## src/rtl/joy_serializer.sv

```systemverilog
// Joystick-side emulation of two cascaded 8-bit PISO shift registers.
// Host joy_clk/joy_load_n are synchronised and deglitched before use.
module joy_serializer #(
    parameter int unsigned FILTER = 2,
    parameter logic        FILL   = 1'b1
) (
    input  logic       clk,
    input  logic       rst,
    input  logic       joy_clk,
    input  logic       joy_load_n,
    output logic       joy_data,
    input  logic [7:0] joy1_n,
    input  logic [7:0] joy2_n,
    output logic       frame_done,
    output logic       overrun,
    output logic [4:0] shift_count
);

    typedef enum logic {
        ST_SHIFT = 1'b0,
        ST_LOAD  = 1'b1
    } state_t;

    localparam logic [3:0] FILT      = 4'(FILTER);
    localparam logic [4:0] FRAME_LEN = 5'd16;

    // Channel 0 is joy_clk, channel 1 is joy_load_n.
    logic [1:0] raw_in;
    logic [1:0] filt_q;
    logic [1:0] filt_d;

    assign raw_in = {joy_load_n, joy_clk};

    for (genvar gi = 0; gi < 2; gi++) begin : g_chan
        localparam logic RST_VAL = (gi == 1);

        logic [1:0] sync_q;
        logic [3:0] cnt_q;
        logic [3:0] cnt_d;
        logic       val_q;
        logic       val_d;

        always_ff @(posedge clk) begin
            if (rst) begin
                sync_q <= {2{RST_VAL}};
                cnt_q  <= 4'd0;
                val_q  <= RST_VAL;
            end else begin
                sync_q <= {sync_q[0], raw_in[gi]};
                cnt_q  <= cnt_d;
                val_q  <= val_d;
            end
        end

        // A level change is accepted only after FILTER consecutive differing samples.
        always_comb begin
            cnt_d = 4'd0;
            val_d = val_q;
            if (sync_q[1] != val_q) begin
                if (cnt_q + 4'd1 == FILT) begin
                    val_d = sync_q[1];
                    cnt_d = 4'd0;
                end else begin
                    cnt_d = cnt_q + 4'd1;
                end
            end
        end

        assign filt_q[gi] = val_q;
        assign filt_d[gi] = val_d;
    end

    state_t      state_q;
    state_t      state_d;
    logic [15:0] sr_q;
    logic [15:0] sr_d;
    logic [4:0]  count_q;
    logic [4:0]  count_d;
    logic        overrun_q;
    logic        overrun_d;
    logic        frame_done_q;
    logic        frame_done_d;
    logic        clk_prev_q;
    logic        clk_rise;

    assign clk_rise = filt_q[0] & ~clk_prev_q;

    always_ff @(posedge clk) begin
        if (rst) begin
            state_q      <= ST_SHIFT;
            sr_q         <= 16'hFFFF;
            count_q      <= 5'd0;
            overrun_q    <= 1'b0;
            frame_done_q <= 1'b0;
            clk_prev_q   <= 1'b0;
        end else begin
            state_q      <= state_d;
            sr_q         <= sr_d;
            count_q      <= count_d;
            overrun_q    <= overrun_d;
            frame_done_q <= frame_done_d;
            clk_prev_q   <= filt_q[0];
        end
    end

    // State follows the filtered load strobe so LOAD takes effect on the acceptance edge.
    always_comb begin
        state_d      = filt_d[1] ? ST_SHIFT : ST_LOAD;
        sr_d         = sr_q;
        count_d      = count_q;
        overrun_d    = overrun_q;
        frame_done_d = 1'b0;
        case (state_q)
            ST_LOAD: begin
                sr_d      = {joy1_n, joy2_n};
                count_d   = 5'd0;
                overrun_d = 1'b0;
            end
            default: begin
                if (clk_rise) begin
                    sr_d = {sr_q[14:0], FILL};
                    if (count_q < FRAME_LEN) begin
                        count_d = count_q + 5'd1;
                    end
                    if (count_q == FRAME_LEN - 5'd1) begin
                        frame_done_d = 1'b1;
                    end
                    if (count_q == FRAME_LEN) begin
                        overrun_d = 1'b1;
                    end
                end
            end
        endcase
    end

    assign joy_data    = sr_q[15];
    assign frame_done  = frame_done_q;
    assign overrun     = overrun_q;
    assign shift_count = count_q;

endmodule
```

## config.mk

```make
export PLATFORM = asap7
export DESIGN_NAME = joy_serializer
export DESIGN_NICKNAME = d
export VERILOG_FILES = /design/src/rtl/joy_serializer.sv
export SDC_FILE = /design/constraint.sdc
export NUM_CORES = 1
export LEC_CHECK = 0
export BUFFER_PORTS_ARGS = -buffer_cell BUFx2_ASAP7_75t_R
export CAP_MARGIN = 20
export CORE_UTILIZATION = 55
export CORNER = TC
export CTS_BUF_LIST = BUFx4_ASAP7_75t_R
export DETAILED_ROUTE_END_ITERATION = 16
export MAX_ROUTING_LAYER = M5
export PLACE_DENSITY = 0.83
export SLEW_MARGIN = 5
export SYNTH_ARGS = -nofsm -noshare
export SYNTH_HDL_FRONTEND = slang
export SYNTH_SLANG_ARGS = --single-unit
export TNS_END_PERCENT = 20
```

## constraint.sdc

```tcl
# times in ps, capacitances in fF
create_clock -name clk -period 420 [get_ports clk]
set_input_delay 21 -clock clk [delete_from_list [all_inputs] [get_ports clk]]
set_output_delay 21 -clock clk [all_outputs]
set_load 10 [all_outputs]
```

## asap7_excerpts/config.mk

```make
# Some lines of asap7/config.mk
# A value set with ?= is a default, which the design's own settings replace.
export DONT_USE_CELLS          = *x1p*_ASAP7* *xp*_ASAP7*
export DONT_USE_CELLS          += SDF* ICG*
export MIN_ROUTING_LAYER       ?= M2
export MIN_CLK_ROUTING_LAYER   ?= M4
export MAX_ROUTING_LAYER       ?= M7
```

## asap7_excerpts/tech.lef

```lef
# Some lines of asap7/lef/asap7_tech_1x_201209.lef
LAYER M1
  TYPE ROUTING ;
  DIRECTION VERTICAL ;
  PITCH 0.036 ;
  WIDTH 0.018 ;
END M1
LAYER M2
  TYPE ROUTING ;
  DIRECTION HORIZONTAL ;
  WIDTH 0.018 ;
  PITCH 0.045 0.036 ;
END M2
LAYER M3
  TYPE ROUTING ;
  DIRECTION VERTICAL ;
  PITCH 0.036 ;
  WIDTH 0.018 ;
END M3
LAYER M4
  TYPE ROUTING ;
  DIRECTION HORIZONTAL ;
  PITCH 0.048 ;
  WIDTH 0.024 ;
END M4
LAYER M5
  TYPE ROUTING ;
  DIRECTION VERTICAL ;
  PITCH 0.048 ;
  WIDTH 0.024 ;
END M5
LAYER M6
  TYPE ROUTING ;
  DIRECTION HORIZONTAL ;
  PITCH 0.064 ;
  WIDTH 0.032 ;
END M6
LAYER M7
  TYPE ROUTING ;
  DIRECTION VERTICAL ;
  PITCH 0.064 ;
  WIDTH 0.032 ;
  TYPE ROUTING ;
  DIRECTION VERTICAL ;
END M7
# Some lines of asap7/lef/asap7sc7p5t_28_R_1x_220121a.lef
SITE asap7sc7p5t
  CLASS CORE ;
  SIZE 0.054 BY 0.270 ;
END asap7sc7p5t
```

## asap7_excerpts/setRC.tcl

```tcl
# Some lines of asap7/setRC.tcl
# kohm/um and fF/um, for estimates until the routed wires are extracted.
set_layer_rc -layer M2 -resistance 4.62311E-02 -capacitance 1.84542E-01
set_layer_rc -layer M3 -resistance 3.63251E-02 -capacitance 1.53955E-01
set_layer_rc -layer M4 -resistance 2.03083E-02 -capacitance 1.89434E-01
set_layer_rc -layer M5 -resistance 1.93005E-02 -capacitance 1.71593E-01
set_layer_rc -layer M6 -resistance 1.18619E-02 -capacitance 1.76146E-01
set_layer_rc -layer M7 -resistance 1.25311E-02 -capacitance 1.47030E-01
set_wire_rc -signal -resistance 3.23151E-02 -capacitance 1.73323E-01
set_wire_rc -clock -resistance 5.13971E-02 -capacitance 1.44549E-01
```

## asap7_excerpts/cells.lib

```liberty
/* Excerpt of the cell library that the flow read, with its values unchanged. It holds, for a
   selection of cell families, the type with the most instances after synthesis (run 1). It also
   covers part of the worst setup path after synthesis (run 1). Delay tables are given for some arcs
   of that path. Further tables are examples, with their first few index points only. All files have
   the units and conditions of the first. Other cells, attributes and tables are omitted. */
/* asap7/lib/NLDM/asap7sc7p5t_AO_RVT_TT_nldm_211120.lib.gz */
library (asap7sc7p5t_AO_RVT_TT_nldm_211120) {
  delay_model : table_lookup;
  capacitive_load_unit (1,ff);
  leakage_power_unit : "1pW";
  time_unit : "1ps";
  voltage_unit : "1V";
  nom_temperature : 25;
  nom_voltage : 0.7;
  operating_conditions (PVT_0P7V_25C) {
    process : 1;
    temperature : 25;
    voltage : 0.7;
  }
  lu_table_template (delay_template_7x7_x1) {
    variable_1 : input_net_transition;
    variable_2 : total_output_net_capacitance;
  }
  power_lut_template (power_template_7x7_x1) {
    variable_1 : input_transition_time;
    variable_2 : total_output_net_capacitance;
  }
  cell (AO21x1_ASAP7_75t_R) {
    area : 0.08748;
    leakage_power () {
      value : 121.333;
    }
    pin (Y) {
      direction : output;
      function : "(A1 * A2) + (B)";
      max_capacitance : 46.08;
      internal_power () {
        related_pin : "B";
        when : "(!A1 * !A2)";
        rise_power (power_template_7x7_x1) {
          index_1 ("5, 10");
          index_2 ("0.72, 1.44, 2.88");
          values ( \
            "0.101072, 0.105126, 0.108445", \
            "0.096912, 0.100737, 0.104178" \
          );
        }
      }
    }
    pin (A1) {
      direction : input;
      capacitance : 0.556025;
    }
    pin (A2) {
      direction : input;
      capacitance : 0.57002;
    }
    pin (B) {
      direction : input;
      capacitance : 0.570737;
    }
  }
  cell (AOI21x1_ASAP7_75t_R) {
    area : 0.11664;
    pin (Y) {
      direction : output;
      function : "(!A1 * !B) + (!A2 * !B)";
      max_capacitance : 23.04;
      timing () {
        related_pin : "A2";
        timing_sense : negative_unate;
        timing_type : combinational;
        cell_rise (delay_template_7x7_x1) {
          index_1 ("5, 10, 20, 40, 80, 160, 320");
          index_2 ("0.36, 0.72, 1.44, 2.88, 5.76, 11.52, 23.04");
          values ( \
            "8.81627, 10.2534, 13.0825, 18.6841, 29.846, 52.1161, 96.6249", \
            "10.205, 11.6247, 14.4887, 20.0967, 31.2791, 53.5571, 98.0454", \
            "12.4691, 14.1163, 17.1697, 22.8172, 33.9947, 56.2696, 100.784", \
            "15.6743, 17.6764, 21.3561, 27.8388, 39.3208, 61.6117, 106.311", \
            "20.0445, 22.7222, 27.3163, 35.4464, 48.9634, 72.4076, 117.14", \
            "26.1347, 29.6034, 35.6474, 46.218, 63.007, 91.2883, 138.723", \
            "35.3782, 39.8761, 47.9934, 61.3944, 83.2175, 118.549, 175.997" \
          );
        }
      }
    }
    pin (A1) {
      direction : input;
      capacitance : 1.11252;
    }
    pin (A2) {
      direction : input;
      capacitance : 0.963289;
    }
    pin (B) {
      direction : input;
      capacitance : 1.13437;
    }
  }
}
/* asap7/lib/NLDM/asap7sc7p5t_INVBUF_RVT_TT_nldm_220122.lib.gz */
library (asap7sc7p5t_INVBUF_RVT_TT_nldm_211120) {
  cell (INVx1_ASAP7_75t_R) {
    area : 0.04374;
    leakage_power () {
      value : 51.1588;
    }
    pin (Y) {
      direction : output;
      function : "!A";
      max_capacitance : 46.08;
    }
    pin (A) {
      direction : input;
      capacitance : 0.619928;
    }
  }
}
/* asap7/lib/NLDM/asap7sc7p5t_OA_RVT_TT_nldm_211120.lib.gz */
library (asap7sc7p5t_OA_RVT_TT_nldm_211120) {
  cell (OAI21x1_ASAP7_75t_R) {
    area : 0.11664;
    leakage_power () {
      value : 140.085;
    }
    pin (Y) {
      direction : output;
      function : "(!A1 * !A2) + (!B)";
      max_capacitance : 46.08;
    }
    pin (A1) {
      direction : input;
      capacitance : 1.1124;
    }
    pin (A2) {
      direction : input;
      capacitance : 0.952497;
    }
    pin (B) {
      direction : input;
      capacitance : 1.25069;
    }
  }
}
/* asap7/lib/NLDM/asap7sc7p5t_SEQ_RVT_TT_nldm_220123.lib */
library (asap7sc7p5t_SEQ_RVT_TT_nldm_220123) {
  power_lut_template (passive_power_template_7x1) {
    variable_1 : input_transition_time;
  }
  cell (DFFHQNx1_ASAP7_75t_R) {
    area : 0.2916;
    leakage_power () {
      value : 229.737;
    }
    pin (QN) {
      direction : output;
      function : "IQN";
      max_capacitance : 46.08;
    }
    pin (CLK) {
      direction : input;
      capacitance : 0.474736;
      internal_power () {
        when : "(!D * !QN)";
        fall_power (passive_power_template_7x1) {
          index_1 ("5, 10");
          values ( \
            "0.573837, 0.570405" \
          );
        }
      }
    }
    pin (D) {
      direction : input;
      capacitance : 0.558822;
    }
    ff (IQN,IQNN) {
      clocked_on : "CLK";
      next_state : "!D";
    }
  }
}
/* asap7/lib/NLDM/asap7sc7p5t_SIMPLE_RVT_TT_nldm_211120.lib.gz */
library (asap7sc7p5t_SIMPLE_RVT_TT_nldm_211120) {
  lu_table_template (delay_template_7x7_x1) {
    variable_1 : input_net_transition;
    variable_2 : total_output_net_capacitance;
  }
  cell (OR3x1_ASAP7_75t_R) {
    area : 0.08748;
    leakage_power () {
      value : 98.7865;
    }
    pin (Y) {
      direction : output;
      function : "(A) + (B) + (C)";
      max_capacitance : 46.08;
      timing () {
        related_pin : "C";
        timing_sense : positive_unate;
        timing_type : combinational;
        cell_fall (delay_template_7x7_x1) {
          index_1 ("5, 10, 20, 40, 80, 160, 320");
          index_2 ("0.72, 1.44, 2.88, 5.76, 11.52, 23.04, 46.08");
          values ( \
            "27.9606, 31.5357, 37.4773, 47.77, 66.8839, 104.335, 178.991", \
            "29.074, 32.6708, 38.621, 48.8835, 68.0187, 105.477, 180.134", \
            "31.1625, 34.7543, 40.6799, 50.9759, 70.111, 107.56, 182.219", \
            "34.8504, 38.4776, 44.4442, 54.7112, 73.8859, 111.315, 185.969", \
            "40.131, 43.9123, 50.0861, 60.5315, 79.814, 117.305, 191.944", \
            "47.9471, 51.9898, 58.5046, 69.3361, 88.8213, 126.511, 201.259", \
            "60.1479, 64.6324, 71.6151, 82.9485, 102.859, 140.383, 215.225" \
          );
        }
      }
    }
    pin (A) {
      direction : input;
      capacitance : 0.591509;
    }
    pin (B) {
      direction : input;
      capacitance : 0.553062;
    }
    pin (C) {
      direction : input;
      capacitance : 0.553348;
    }
  }
}
```

---- Word-level counts from Yosys, hierarchy flattened ----
Cells that the tools add are included.
cells by class
  $add $sub $neg .......................... 3
  order comparisons ....................... 1
  equality and inequality tests ........... 6
  mux-type cells .......................... 6
  bitwise gates (word level) .............. 5
  reduce and logical (&&, ||, !) cells .... 8
operators by type and width
  operator               number
  $mux W16               2
  $reduce_or A3 Y1       3
  $add A4 B1 Y4 const B  2
  $eq A4 B2 Y1 const B   2
  $reduce_and A2 Y1      3
  $add A5 B1 Y5 const B  1
  $eq A5 B4 Y1 const B   1
  $eq A5 B5 Y1 const B   1
  $lt A5 B5 Y1 const B   1
  $mux W1                4
  $not A1 Y1             4
  $ne A1 B1 Y1           2
  $reduce_bool A2 Y1     1
  $reduce_or A2 Y1       1
  $and A1 B1 Y1          1
word-level totals
  flip-flop bits (word level) ............. 39
  logic and storage cells ................. 41

---- Logic depth before layout (Yosys ltp) ----
Gate-level depths: netlist (run 1).
  depth in word-level cells ............... 5
  gate-level depth with buffers ........... 5

---- Worst setup path before layout (run 1) ----
Ideal clock, no wire load.
  path kind ............................... reg2reg
  start point ............................. register count_q[4], in the netlist shift_count[4]
  end point ............................... register count_q[4], in the netlist shift_count[4]
  data arrival time ....................... 210.8 ps
  slack ................................... 188.1 ps
  cell stages (with the launch flop) ...... 5
  buffers on the path ..................... 0
  path through ............................ DFFHQNx1 > INVx2 > OR5x1 > OR3x1 > AOI21x1
on the way
  word-level cells in the longest chain between the ends .. 2
  elaborated cells on any way between the ends .. 3
ends and longest elaborated chain
  what                                RTL line  text
  start: declaration                  77        logic [4:0] count_q;
  start signal: assignment            99        count_q <= count_d;
  $lt A5 B5 Y1                        122       if (count_q < FRAME_LEN) begin
  $reduce_and A2 Y1 (no source line)  --
Several ways; a longest one is shown, not always the timed one.
A chain may end at the register's enable or synchronous reset.

---- Final worst setup path (run 1) ----
  start point ............................. register g_chan[0].val_q
  end point ............................... register overrun_q, in the netlist overrun
on the way
  word-level cells in the longest chain between the ends .. 2
ends and longest elaborated chain
  what                                RTL line  text
  start: declaration                  40        logic val_q;
  start signal: assignment            51        val_q <= val_d;
  $and A1 B1 Y1                       86        assign clk_rise = filt_q[0] & ~clk_prev_q;
  $reduce_and A2 Y1 (no source line)  --
  end signal: assignment              100       overrun_q <= overrun_d;
  end: declaration                    79        logic overrun_q;
No other way between the ends.

---- The excerpt's cells in the synthesized netlist (run 1) ----
instances and area
  cell type         number  total area (um^2)
  DFFHQNx1          39      11.372
  AO21x1            32      2.799
  OAI21x1           19      2.216
  OR3x1             19      1.662
  INVx1             17      0.744
  AOI21x1           1       0.117
  other types (16)  54      5.336
  total             181     24.247

---- Worst setup path after synthesis (run 1), arc by arc ----
Ideal clock, no wire load.
start of the path
  path kind ............................... reg2reg
  launch clock arrival .................... 0.0 ps
arcs
  cell type  arc        edges         input slew (ps)  load (fF)  arc delay (ps)  output arrival (ps)
  DFFHQNx1   CLK -> QN  rise -> rise  0.0              2.85       57.8            57.8
  INVx2      A -> Y     rise -> fall  36.9             11.61      33.8            91.5
  OR5x1      D -> Y     fall -> fall  44.2             2.88       63.8            155.3
  OR3x1      C -> Y     fall -> fall  31.6             2.52       41.4            196.7
  AOI21x1    A2 -> Y    fall -> rise  24.1             0.56       14.1            210.8
end of the path
  data arrival time ....................... 210.8 ps
  required time ........................... 398.9 ps
  slack ................................... 188.1 ps

==> flow_metrics.env, run 1 <==
export IMPL_place_area_sq_um=26.97
export IMPL_synth_seq_cells=39
export IMPL_finalHoldViolCount=0
export IMPL_yosysUniqueCellTypes=22
export IMPL_fmax_mhz=3681
export IMPL_yosysWarnings=1
export IMPL_finClkSkew_ps=3.998
export IMPL_first_global_vias=1596
export IMPL_fin_util_pct=67.83
export IMPL_place_inst=248
export IMPL_drc_errors=0
export IMPL_post_cts_resized=0
export IMPL_power_density_mw_per_mm2=7308
export IMPL_dr_wl_m4_um=18
export IMPL_synth_xor_area_share_pct=4.630
export IMPL_core_area_sq_um=42.69
export IMPL_max_stage_delay_ps=106
export IMPL_fin_area_sq_um=28.96
export IMPL_clk_pin_slew_worst_paths_ps=25
export IMPL_final_layout_size_suffix_gt1_share_pct=33.78
export IMPL_grt_max_degree=25
export IMPL_p_total_mw=0.2116
export IMPL_synth_cells=181
export IMPL_crit_arrival_ps=317
export IMPL_dp_hpwl_um=275.2
export IMPL_m2_length_um=139
export IMPL_initialDrtViolationCount=46
export IMPL_min_period_over_period_pct=64.68
export IMPL_wl_m3_um=199
export IMPL_clk_latency_ps=57
export IMPL_synth_area_per_cell_sq_um=0.1340
export IMPL_startpoint_type="flop"
export IMPL_grt_setup_unrepaired="no"
export IMPL_stdcell_count=273
export IMPL_ir_worst_vdd_uv=1365
export IMPL_cp_cell_sequence="INVx1 -> AND2x2 -> AND3x1 -> OA21x2"
export IMPL_synthSimpleGateAreaFrac_pct=19.66
export IMPL_ant_nets=0
export IMPL_leakage_nw=26.24
export IMPL_cts_root_buf="BUFx4"
export IMPL_wl_um=378
export IMPL_vias=1661
export IMPL_crit_fanout=20
export IMPL_maxSlewHeadroom_pct=56.85
export IMPL_cts_buffer_depth=2
export IMPL_cts_sinks=39
export IMPL_area_delta_synth_final_pct=19.42
export IMPL_setup_viol=0
export IMPL_seq_area_frac_synth_pct=46.90
export IMPL_critPathTopFamily="flip-flops"
export IMPL_synth_async_reset_ratio_pct=0
export IMPL_die_w_um=8.639
export IMPL_synth_compound_area_share_pct=22.49
export IMPL_crit_type="reg2reg"
export IMPL_setup_tns_ps=0
export IMPL_synth_area_sq_um=24.25
export IMPL_maxCapViolCount=0
export IMPL_htree_levels=2
export IMPL_die_y_um=8.639
export IMPL_antennaDiodeCount=0
export IMPL_fillCellCount=221
export IMPL_track_usage_pct=8.756
export IMPL_rows=24
export IMPL_pin_count=28
export IMPL_status="completed"
export IMPL_gp_congestion=0.5145
export IMPL_tritoncts="done"
export IMPL_tightest_slew_ps=138.1
export IMPL_slew_viol_final=0
export IMPL_overflow=0
export IMPL_via_per_inst=6.084
export IMPL_fin_nets=244
export IMPL_hp_class="in2reg"
export IMPL_die_area_sq_um=74.63
export IMPL_start_util_pct=56.80
export IMPL_postCtsSetupBuffers=0
export IMPL_synth_comb_area_leader="compound AO/OA/AOI/OAI gates"
export IMPL_synth_adder_area_share_pct=0
export IMPL_synthesis_nets=201
export IMPL_grt_first_pass_wirelength_um=657
export IMPL_synthFlopType="DFFHQNx1"
export IMPL_port_buffers=27
export IMPL_slowest_stage="DFFHQNx1"
export IMPL_fin_ws_ps=148.3
export IMPL_first_pass_iters=3
export IMPL_period_needed_ps=271.7
export IMPL_worstPathRequired_ps=465
export IMPL_place_ws_ps=152.6
export IMPL_cp_num_buf_inv=1
export IMPL_numCtsBuffers=5
export IMPL_routedWlPerCell_um=1.385
export IMPL_worstSetupEndpointType="flop"
export IMPL_cts_hold_buf=12
export IMPL_holdWs_ps=0.6103
-- worst register-to-register path, delay by kind of cell, from the launching register on --
family,cells,stage delay (ps)
simple gates,2,102
compound gates,1,21
flops,1,106
buf+inv,1,31
-- area by class of cell --
class	count	area, sq um	area share (%)
Multi-Input combinational cell	115	11.34	39.17
Clock inverter	3	0.2333	0.8056
Tap cell	48	1.400	4.834
Inverter	18	0.8019	2.769
Clock buffer	5	0.5103	1.762
Sequential cell	39	11.37	39.27
Timing Repair Buffer	45	3.295	11.38
-- synth_stat cells, types with 2 or more instances --
master | instances | share of area (%)
AND3x1 | 5 | 1.8
NOR2x1 | 6 | 2.2
XOR2x2 | 2 | 1.3
NAND2x1 | 4 | 1.4
XNOR2x2 | 5 | 3.3
DFFHQNx1 | 39 | 47
AND4x1 | 3 | 1.3
INVx1 | 17 | 3.1
OR2x2 | 2 | 0.72
BUFx2 | 8 | 2.4
AND2x2 | 9 | 3.2
OA21x2 | 2 | 0.84
OR4x1 | 3 | 1.3
OAI21x1 | 19 | 9.1
OR3x1 | 19 | 6.9
AO21x1 | 32 | 12
-- worst paths after layout --
kind / from / end / slack [ps] / cells past startpoint
worst max register to register: g_chan[0].val_q / overrun / 148 / 4
worst min register to register: g_chan[1].sync_q[0] / g_chan[1].sync_q[1] / 44 / 1
worst min-delay path: joy2_n[1] / sr_q[1] / 0.6 / 3
worst max-delay path: g_chan[0].val_q / overrun / 148 / 4
-- power by group --
| part | leakage [nW] | internal, mW | switching [mW] |
|---|---|---|---|
| registers | 8.49 | 0.116 | 0.00447 |
| logic | 16.9 | 0.0156 | 0.0130 |
| clock network | 0.853 | 0.0245 | 0.0378 |
| total | 26.2 | 0.156 | 0.0553 |
-- cell usage in the layout (no fill, tap or decap), types with 4 or more instances in the layout --
cell       n
OR3x1     19
AND2x2     9
OAI21x1   19
AO21x1    32
XNOR2x2    5
BUFx2     44
BUFx4      5
NOR2x1     6
AND3x1     5
DFFHQNx1  39
INVx1     17
NAND2x1    4
-- state kept, by name, summed over array words and instances, names as in the netlist --
register,flops
sr_q,16
overrun,1
state_q,1
clk_prev_q,1
g_chan.sync_q,4
frame_done,1
g_chan.val_q,2
g_chan.cnt_q,8
shift_count,5
-- per-layer routing --
metal / vias up / GRT usage (%) / part of all wire, %
M2: 873 / 13.74 / 37
M3: 65 / 13.59 / 53
M4: 26 / 2.341 / 4.8
M6: 0 / - / 0
M7: - / - / 0
M1: 697 / - / -
M5: 0 / 3.136 / 5.3
-- cells by family after synthesis --
kind of cell,after synthesis
AND/OR/NAND/NOR,53
buffers and inverters,27
flip-flops,39
XOR/XNOR,7
AO/OA/AOI/OAI,55
Power figures use the tool's default switching activity.
==> run 2, diff against run 1 <==
==> constraint.sdc (replaced) <==
# times in ps, capacitances in fF
create_clock -name clk -period 270 [get_ports clk]
set_input_delay 13.5 -clock clk [delete_from_list [all_inputs] [get_ports clk]]
set_output_delay 13.5 -clock clk [all_outputs]
set_load 10 [all_outputs]
==> run 2 against run 1 <==
Effect of this change:
- non-clock buffer count up 8
- worst hold slack improved by 8.7 ps
- sequential cell count did not move
- worst setup slack worse by 93 ps
- sequential power grew 55%
- global-route usage is 0.53 points higher
- largest power group unchanged
==> flow_metrics.env, run 2 (synthesis gave the netlist of run 1 again) <==
export IMPL_status="completed"
export IMPL_crit_start="g_chan[0].val_q"
export IMPL_period_needed_ps=214.2
export IMPL_routedWlPerCell_um=1.406
export IMPL_area_delta_synth_final_pct=22.01
export IMPL_antennaDiodeCount=0
export IMPL_vias=1682
export IMPL_htree_levels=2
export IMPL_wl_m3_um=208
export IMPL_crit_arrival_ps=261
export IMPL_cts_sinks=39
export IMPL_reg2reg_depth=4
export IMPL_final_layout_size_suffix_gt1_share_pct=36.05
export IMPL_maxSlewHeadroom_pct=65.71
export IMPL_finClkSkew_ps=2.999
export IMPL_postCtsSetupBuffers=0
export IMPL_fin_ws_ps=55.75
export IMPL_largest_register_ffs=16
export IMPL_cp_cell_sequence="INVx1 -> AND2x2 -> AND3x1 -> OA21x2"
export IMPL_min_period_over_period_pct=79.35
export IMPL_die_area_sq_um=74.63
export IMPL_cts_buffer_depth=2
export IMPL_wl_um=395
export IMPL_reg2reg_from="g_chan[0].val_q"
export IMPL_m2_length_um=141
export IMPL_numCtsBuffers=5
export IMPL_ant_nets=0
export IMPL_dp_hpwl_um=279.2
export IMPL_fin_nets=252
export IMPL_grt_max_degree=24
export IMPL_initialDrtViolationCount=25
export IMPL_track_usage_pct=9.282
export IMPL_fillCellCount=200
export IMPL_place_ws_ps=53.20
export IMPL_gp_congestion=0.5097
export IMPL_setup_tns_ps=0
export IMPL_slew_viol_final=0
export IMPL_reg2reg_slack_ps=56
export IMPL_grt_setup_unrepaired="no"
export IMPL_fmax_mhz=4668
export IMPL_hp_class="in2reg"
export IMPL_crit_type="reg2reg"
export IMPL_finalHoldViolCount=0
export IMPL_port_buffers=27
export IMPL_clk_latency_ps=55
export IMPL_max_stage_delay_ps=68
export IMPL_via_per_inst=5.986
export IMPL_maxCapViolCount=0
export IMPL_cts_root_buf="BUFx4"
export IMPL_final_cell_mix="BUFx2 (48), DFFHQNx1 (39), AO21x1 (32)"
export IMPL_top_register="sr_q"
export IMPL_startpoint_type="flop"
export IMPL_tritoncts="done"
export IMPL_first_pass_iters=4
export IMPL_clk_pin_slew_worst_paths_ps=22
export IMPL_rows=24
export IMPL_die_w_um=8.639
export IMPL_worstPathRequired_ps=317
export IMPL_first_global_vias=1745
export IMPL_overflow=0
export IMPL_ir_worst_vdd_uv=3131
export IMPL_core_area_sq_um=42.69
export IMPL_die_y_um=8.639
export IMPL_slowest_stage="DFFHQNx1"
export IMPL_tightest_slew_ps=109.7
export IMPL_crit_fanout=18
export IMPL_grt_first_pass_wirelength_um=697
export IMPL_pin_count=28
export IMPL_leakage_nw=27.13
export IMPL_power_density_mw_per_mm2=11190
export IMPL_crit_end="overrun"
export IMPL_drc_errors=0
export IMPL_r2r_end="overrun"
export IMPL_start_util_pct=56.80
export IMPL_dr_max_layer_used="M5"
export IMPL_setup_viol=0
export IMPL_dr_wl_m4_um=22
export IMPL_worstSetupEndpointType="flop"
export IMPL_final_common_cell="BUFx2"
[run 2: cell count changes in the layout (fill, tap and decap cells not counted)]
cell,before,now
INVx4,2,0
INVx2,2,3
BUFx3,1,5
BUFx4,5,6
BUFx2,44,48
[run 2: power by group]
part,internal [mW],switching [mW]
Sequential,0.181,0.00578
Clock,0.0419,0.0544
Combinational,0.0260,0.0221
[run 2: area by class of cell]
| type | instances | area (sq um) | area share (%) |
|---|---|---|---|
| Multi-Input combinational cell | 115 | 11.34 | 38.34 |
| Sequential cell | 39 | 11.37 | 38.44 |
| Timing Repair Buffer | 53 | 3.937 | 13.31 |
| Clock buffer | 6 | 0.6124 | 2.070 |
| Inverter | 18 | 0.8019 | 2.711 |
| Clock inverter | 2 | 0.1166 | 0.3943 |
| Tap cell | 48 | 1.400 | 4.731 |
[run 2: through the flow]
step                instance area [sq um]  power (mW)  hold WS [ps]  util [%]  std cells
CTS                                 29.58      0.3316         8.300     69.30        281
detailed placement                  27.32      0.2366         36.44     64.00        252
finish                              29.58      0.3311         9.356     69.30        281
floorplan                           24.25      0.2283         19.55         -        181
global placement                    27.32      0.2359         36.15     64.00        252
global route                        29.58      0.3384         8.605     69.30        281
[run 2: worst min path at each step]
| stage | from | endpoint | cells after the start |
|---|---|---|---|
| 2_1_floorplan | joy_clk | g_chan[0].sync_q[0] | 1 |
| 3_3_place_gp | joy_clk | g_chan[0].sync_q[0] | 2 |
| 3_5_place_dp | joy_clk | g_chan[0].sync_q[0] | 2 |
| 4_1_cts | joy_clk | g_chan[0].sync_q[0] | 4 |
| 5_1_grt | joy_clk | g_chan[0].sync_q[0] | 4 |
| 6_report | joy_clk | g_chan[0].sync_q[0] | 4 |
[run 2: metal layers]
metal	GRT usage, %	up-vias
M2	13.65	862
M1	-	713
M4	1.851	27
M3	15.31	80
M7	-	-
M5	3.820	0
M6	-	0
[run 2: timing repair]
item | CTS | global route
resized for setup | 0 | 0
hold buffers | 21 | 0
endpoints found under the setup margin | 0 | 0
endpoints found under the hold margin | 20 | 0
[run 2: worst max-delay path, delay by kind of cell (launching register included)]
kind                   cells  cell delay, ps
and+or+nand+nor            2              96
DFF                        1              68
AOI/OAI and AO/OA          1              21
buffers and inverters      1              20
==> run 3, diff against run 2 <==
--- a/config.mk
+++ b/config.mk
@@ -7,7 +7,7 @@
 export LEC_CHECK = 0
 export BUFFER_PORTS_ARGS = -buffer_cell BUFx2_ASAP7_75t_R
 export CAP_MARGIN = 20
-export CORE_UTILIZATION = 55
+export CORE_UTILIZATION = 53
 export CORNER = TC
 export CTS_BUF_LIST = BUFx4_ASAP7_75t_R
 export DETAILED_ROUTE_END_ITERATION = 16
==> constraint.sdc (replaced) <==
# times in ps, capacitances in fF
create_clock -name clk -period 190 [get_ports clk]
set_input_delay 9.5 -clock clk [delete_from_list [all_inputs] [get_ports clk]]
set_output_delay 9.5 -clock clk [all_outputs]
set_load 10 [all_outputs]
==> run 3 against run 2 <==
Effect of this change:
- the flow now finishes with violations (negative setup slack)
- non-clock buffer count grew 9
- worst setup slack lost 65 ps
- combinational power grew 54%
- total power grew 44%
- clock skew grew 0.30 ps
- critical path type unchanged
==> flow_metrics.env, run 3 (synthesis gave the netlist of run 1 again) <==
export IMPL_status="finished, violations left"
export IMPL_failed_checks="negative setup slack"
export IMPL_rows=24
export IMPL_dp_hpwl_um=317.1
export IMPL_stdcell_count=290
export IMPL_hp_class="in2reg"
export IMPL_crit_arrival_ps=245
export IMPL_leakage_nw=30.67
export IMPL_final_cell_mix="BUFx2 (43), DFFHQNx1 (39), AO21x1 (32)"
export IMPL_grt_setup_unrepaired="yes"
export IMPL_crit_type="reg2reg"
export IMPL_track_usage_pct=9.456
export IMPL_crit_fanout=4
export IMPL_worstPathRequired_ps=236
export IMPL_die_w_um=8.763
export IMPL_die_y_um=8.763
export IMPL_maxCapViolCount=0
export IMPL_die_area_sq_um=76.79
export IMPL_cp_num_buf_inv=1
export IMPL_overflow=0
export IMPL_tritoncts="done"
export IMPL_postCtsSetupBuffers=0
export IMPL_wl_m3_um=221
export IMPL_gp_congestion=0.5795
export IMPL_fin_nets=261
export IMPL_slew_viol_final=0
export IMPL_grt_first_pass_wirelength_um=735
export IMPL_start_util_pct=55.88
export IMPL_startpoint_type="flop"
export IMPL_worstSetupEndpointType="flop"
export IMPL_finClkSkew_ps=3.298
export IMPL_fmax_mhz=5026
export IMPL_wl_um=424
export IMPL_area_delta_synth_final_pct=27.48
export IMPL_ir_worst_vdd_uv=3564
export IMPL_via_per_inst=6.190
export IMPL_routedWlPerCell_um=1.462
export IMPL_pin_count=28
export IMPL_antennaDiodeCount=0
export IMPL_finalHoldViolCount=0
export IMPL_first_pass_iters=2
export IMPL_max_stage_delay_ps=64
export IMPL_final_common_cell="BUFx2"
export IMPL_maxSlewHeadroom_pct=80.51
export IMPL_tightest_slew_ps=62.38
export IMPL_cts_root_buf="BUFx4"
export IMPL_htree_levels=2
export IMPL_drc_errors=0
export IMPL_largest_register_ffs=16
export IMPL_vias=1795
export IMPL_place_ws_ps=-14.65
export IMPL_dr_wl_m4_um=30
export IMPL_fin_ws_ps=-8.979
export IMPL_m2_length_um=153
export IMPL_ant_nets=0
export IMPL_min_period_over_period_pct=104.7
export IMPL_clk_pin_slew_worst_paths_ps=23
export IMPL_grt_max_degree=24
export IMPL_fin_util_pct=71.24
export IMPL_power_density_mw_per_mm2=15400
export IMPL_cp_cell_sequence="INVx3 -> OR5x1 -> OR3x1 -> AOI21x1"
export IMPL_final_layout_size_suffix_gt1_share_pct=38.84
export IMPL_numCtsBuffers=5
export IMPL_critPathTopFamily="simple AND/OR/NAND/NOR gates"
export IMPL_initialDrtViolationCount=29
export IMPL_reg2reg_slack_ps=-9
export IMPL_clk_latency_ps=56
export IMPL_cts_sinks=39
export IMPL_cts_buffer_depth=2
export IMPL_core_area_sq_um=43.39
export IMPL_first_global_vias=1745
export IMPL_setup_viol=8
export IMPL_slowest_stage="DFFHQNx1"
export IMPL_p_total_mw=0.4761
export IMPL_period_needed_ps=199.0
export IMPL_place_inst=261
export IMPL_port_buffers=27
export IMPL_top_register="sr_q"
-- run 3: cell types whose count changed in the layout (fill, tap and decap cells not counted) --
| cell | delta |
|---|---|
| BUFx6f | +7 |
| BUFx3 | +6 |
| BUFx2 | -5 |
| BUFx4f | +1 |
| INVx1 | -1 |
| INVx3 | +1 |
-- run 3: worst paths after layout --
| check | startpoint | end | cells after the start |
|---|---|---|---|
| worst max-delay path | shift_count[4] | shift_count[4] | 4 |
| worst min-delay path | joy_clk | g_chan[0].sync_q[0] | 4 |
| worst max register to register | shift_count[4] | shift_count[4] | 4 |
| worst min register to register | g_chan[1].sync_q[0] | g_chan[1].sync_q[1] | 1 |
-- run 3: final cells by class --
cell class	count	area, sq um
fill	206	12.48
clock buffer	6	0.6124
tap	48	1.400
sequential	39	11.37
inverter	18	0.8311
multi-input combinational	115	11.34
clock inverter	2	0.1166
timing repair buffer	62	5.234
-- run 3: per-layer routing --
layer / track usage [%] / up-vias / part of all wire [%]
M5: 2.974 / 0 / 4.2
M2: 14.38 / 938 / 36
M6: - / 0 / 0
M7: - / - / 0
M4: 2.359 / 28 / 7.1
M3: 15.51 / 98 / 52
M1: - / 731 / -
-- run 3: per-stage QoR --
stage	instance area [sq um]	setup TNS, ps	hold WS, ps
6_report	30.91	-35.73	4.393
5_1_grt	30.91	-75.24	2.696
4_1_cts	30.73	-32.23	4.057
3_5_place_dp	28.36	-48.63	32.34
3_3_place_gp	28.36	-35.51	32.34
2_1_floorplan	24.26	-184.6	15.55
-- run 3: tightest hold or removal path, cell delays in order --
cell and delay [ps]:
BUFx2 15, BUFx2 17, BUFx2 17, AND2x2 17
-- run 3: power by group --
| part | total [mW] | switching, mW | leakage (nW) | internal [mW] |
|---|---|---|---|---|
| logic | 0.0739 | 0.0332 | 21.4 | 0.0407 |
| clock network | 0.137 | 0.0778 | 0.819 | 0.0596 |
| registers | 0.265 | 0.00783 | 8.49 | 0.257 |
| total | 0.476 | 0.119 | 30.7 | 0.357 |
-- run 3: what timing repair did --
item | CTS | global route
pin swaps | 4 | 0
setup endpoints to repair | 10 | 12
hold buffers | 21 | 0
gates resized for setup | 6 | 7
endpoints found under the hold margin | 21 | 0
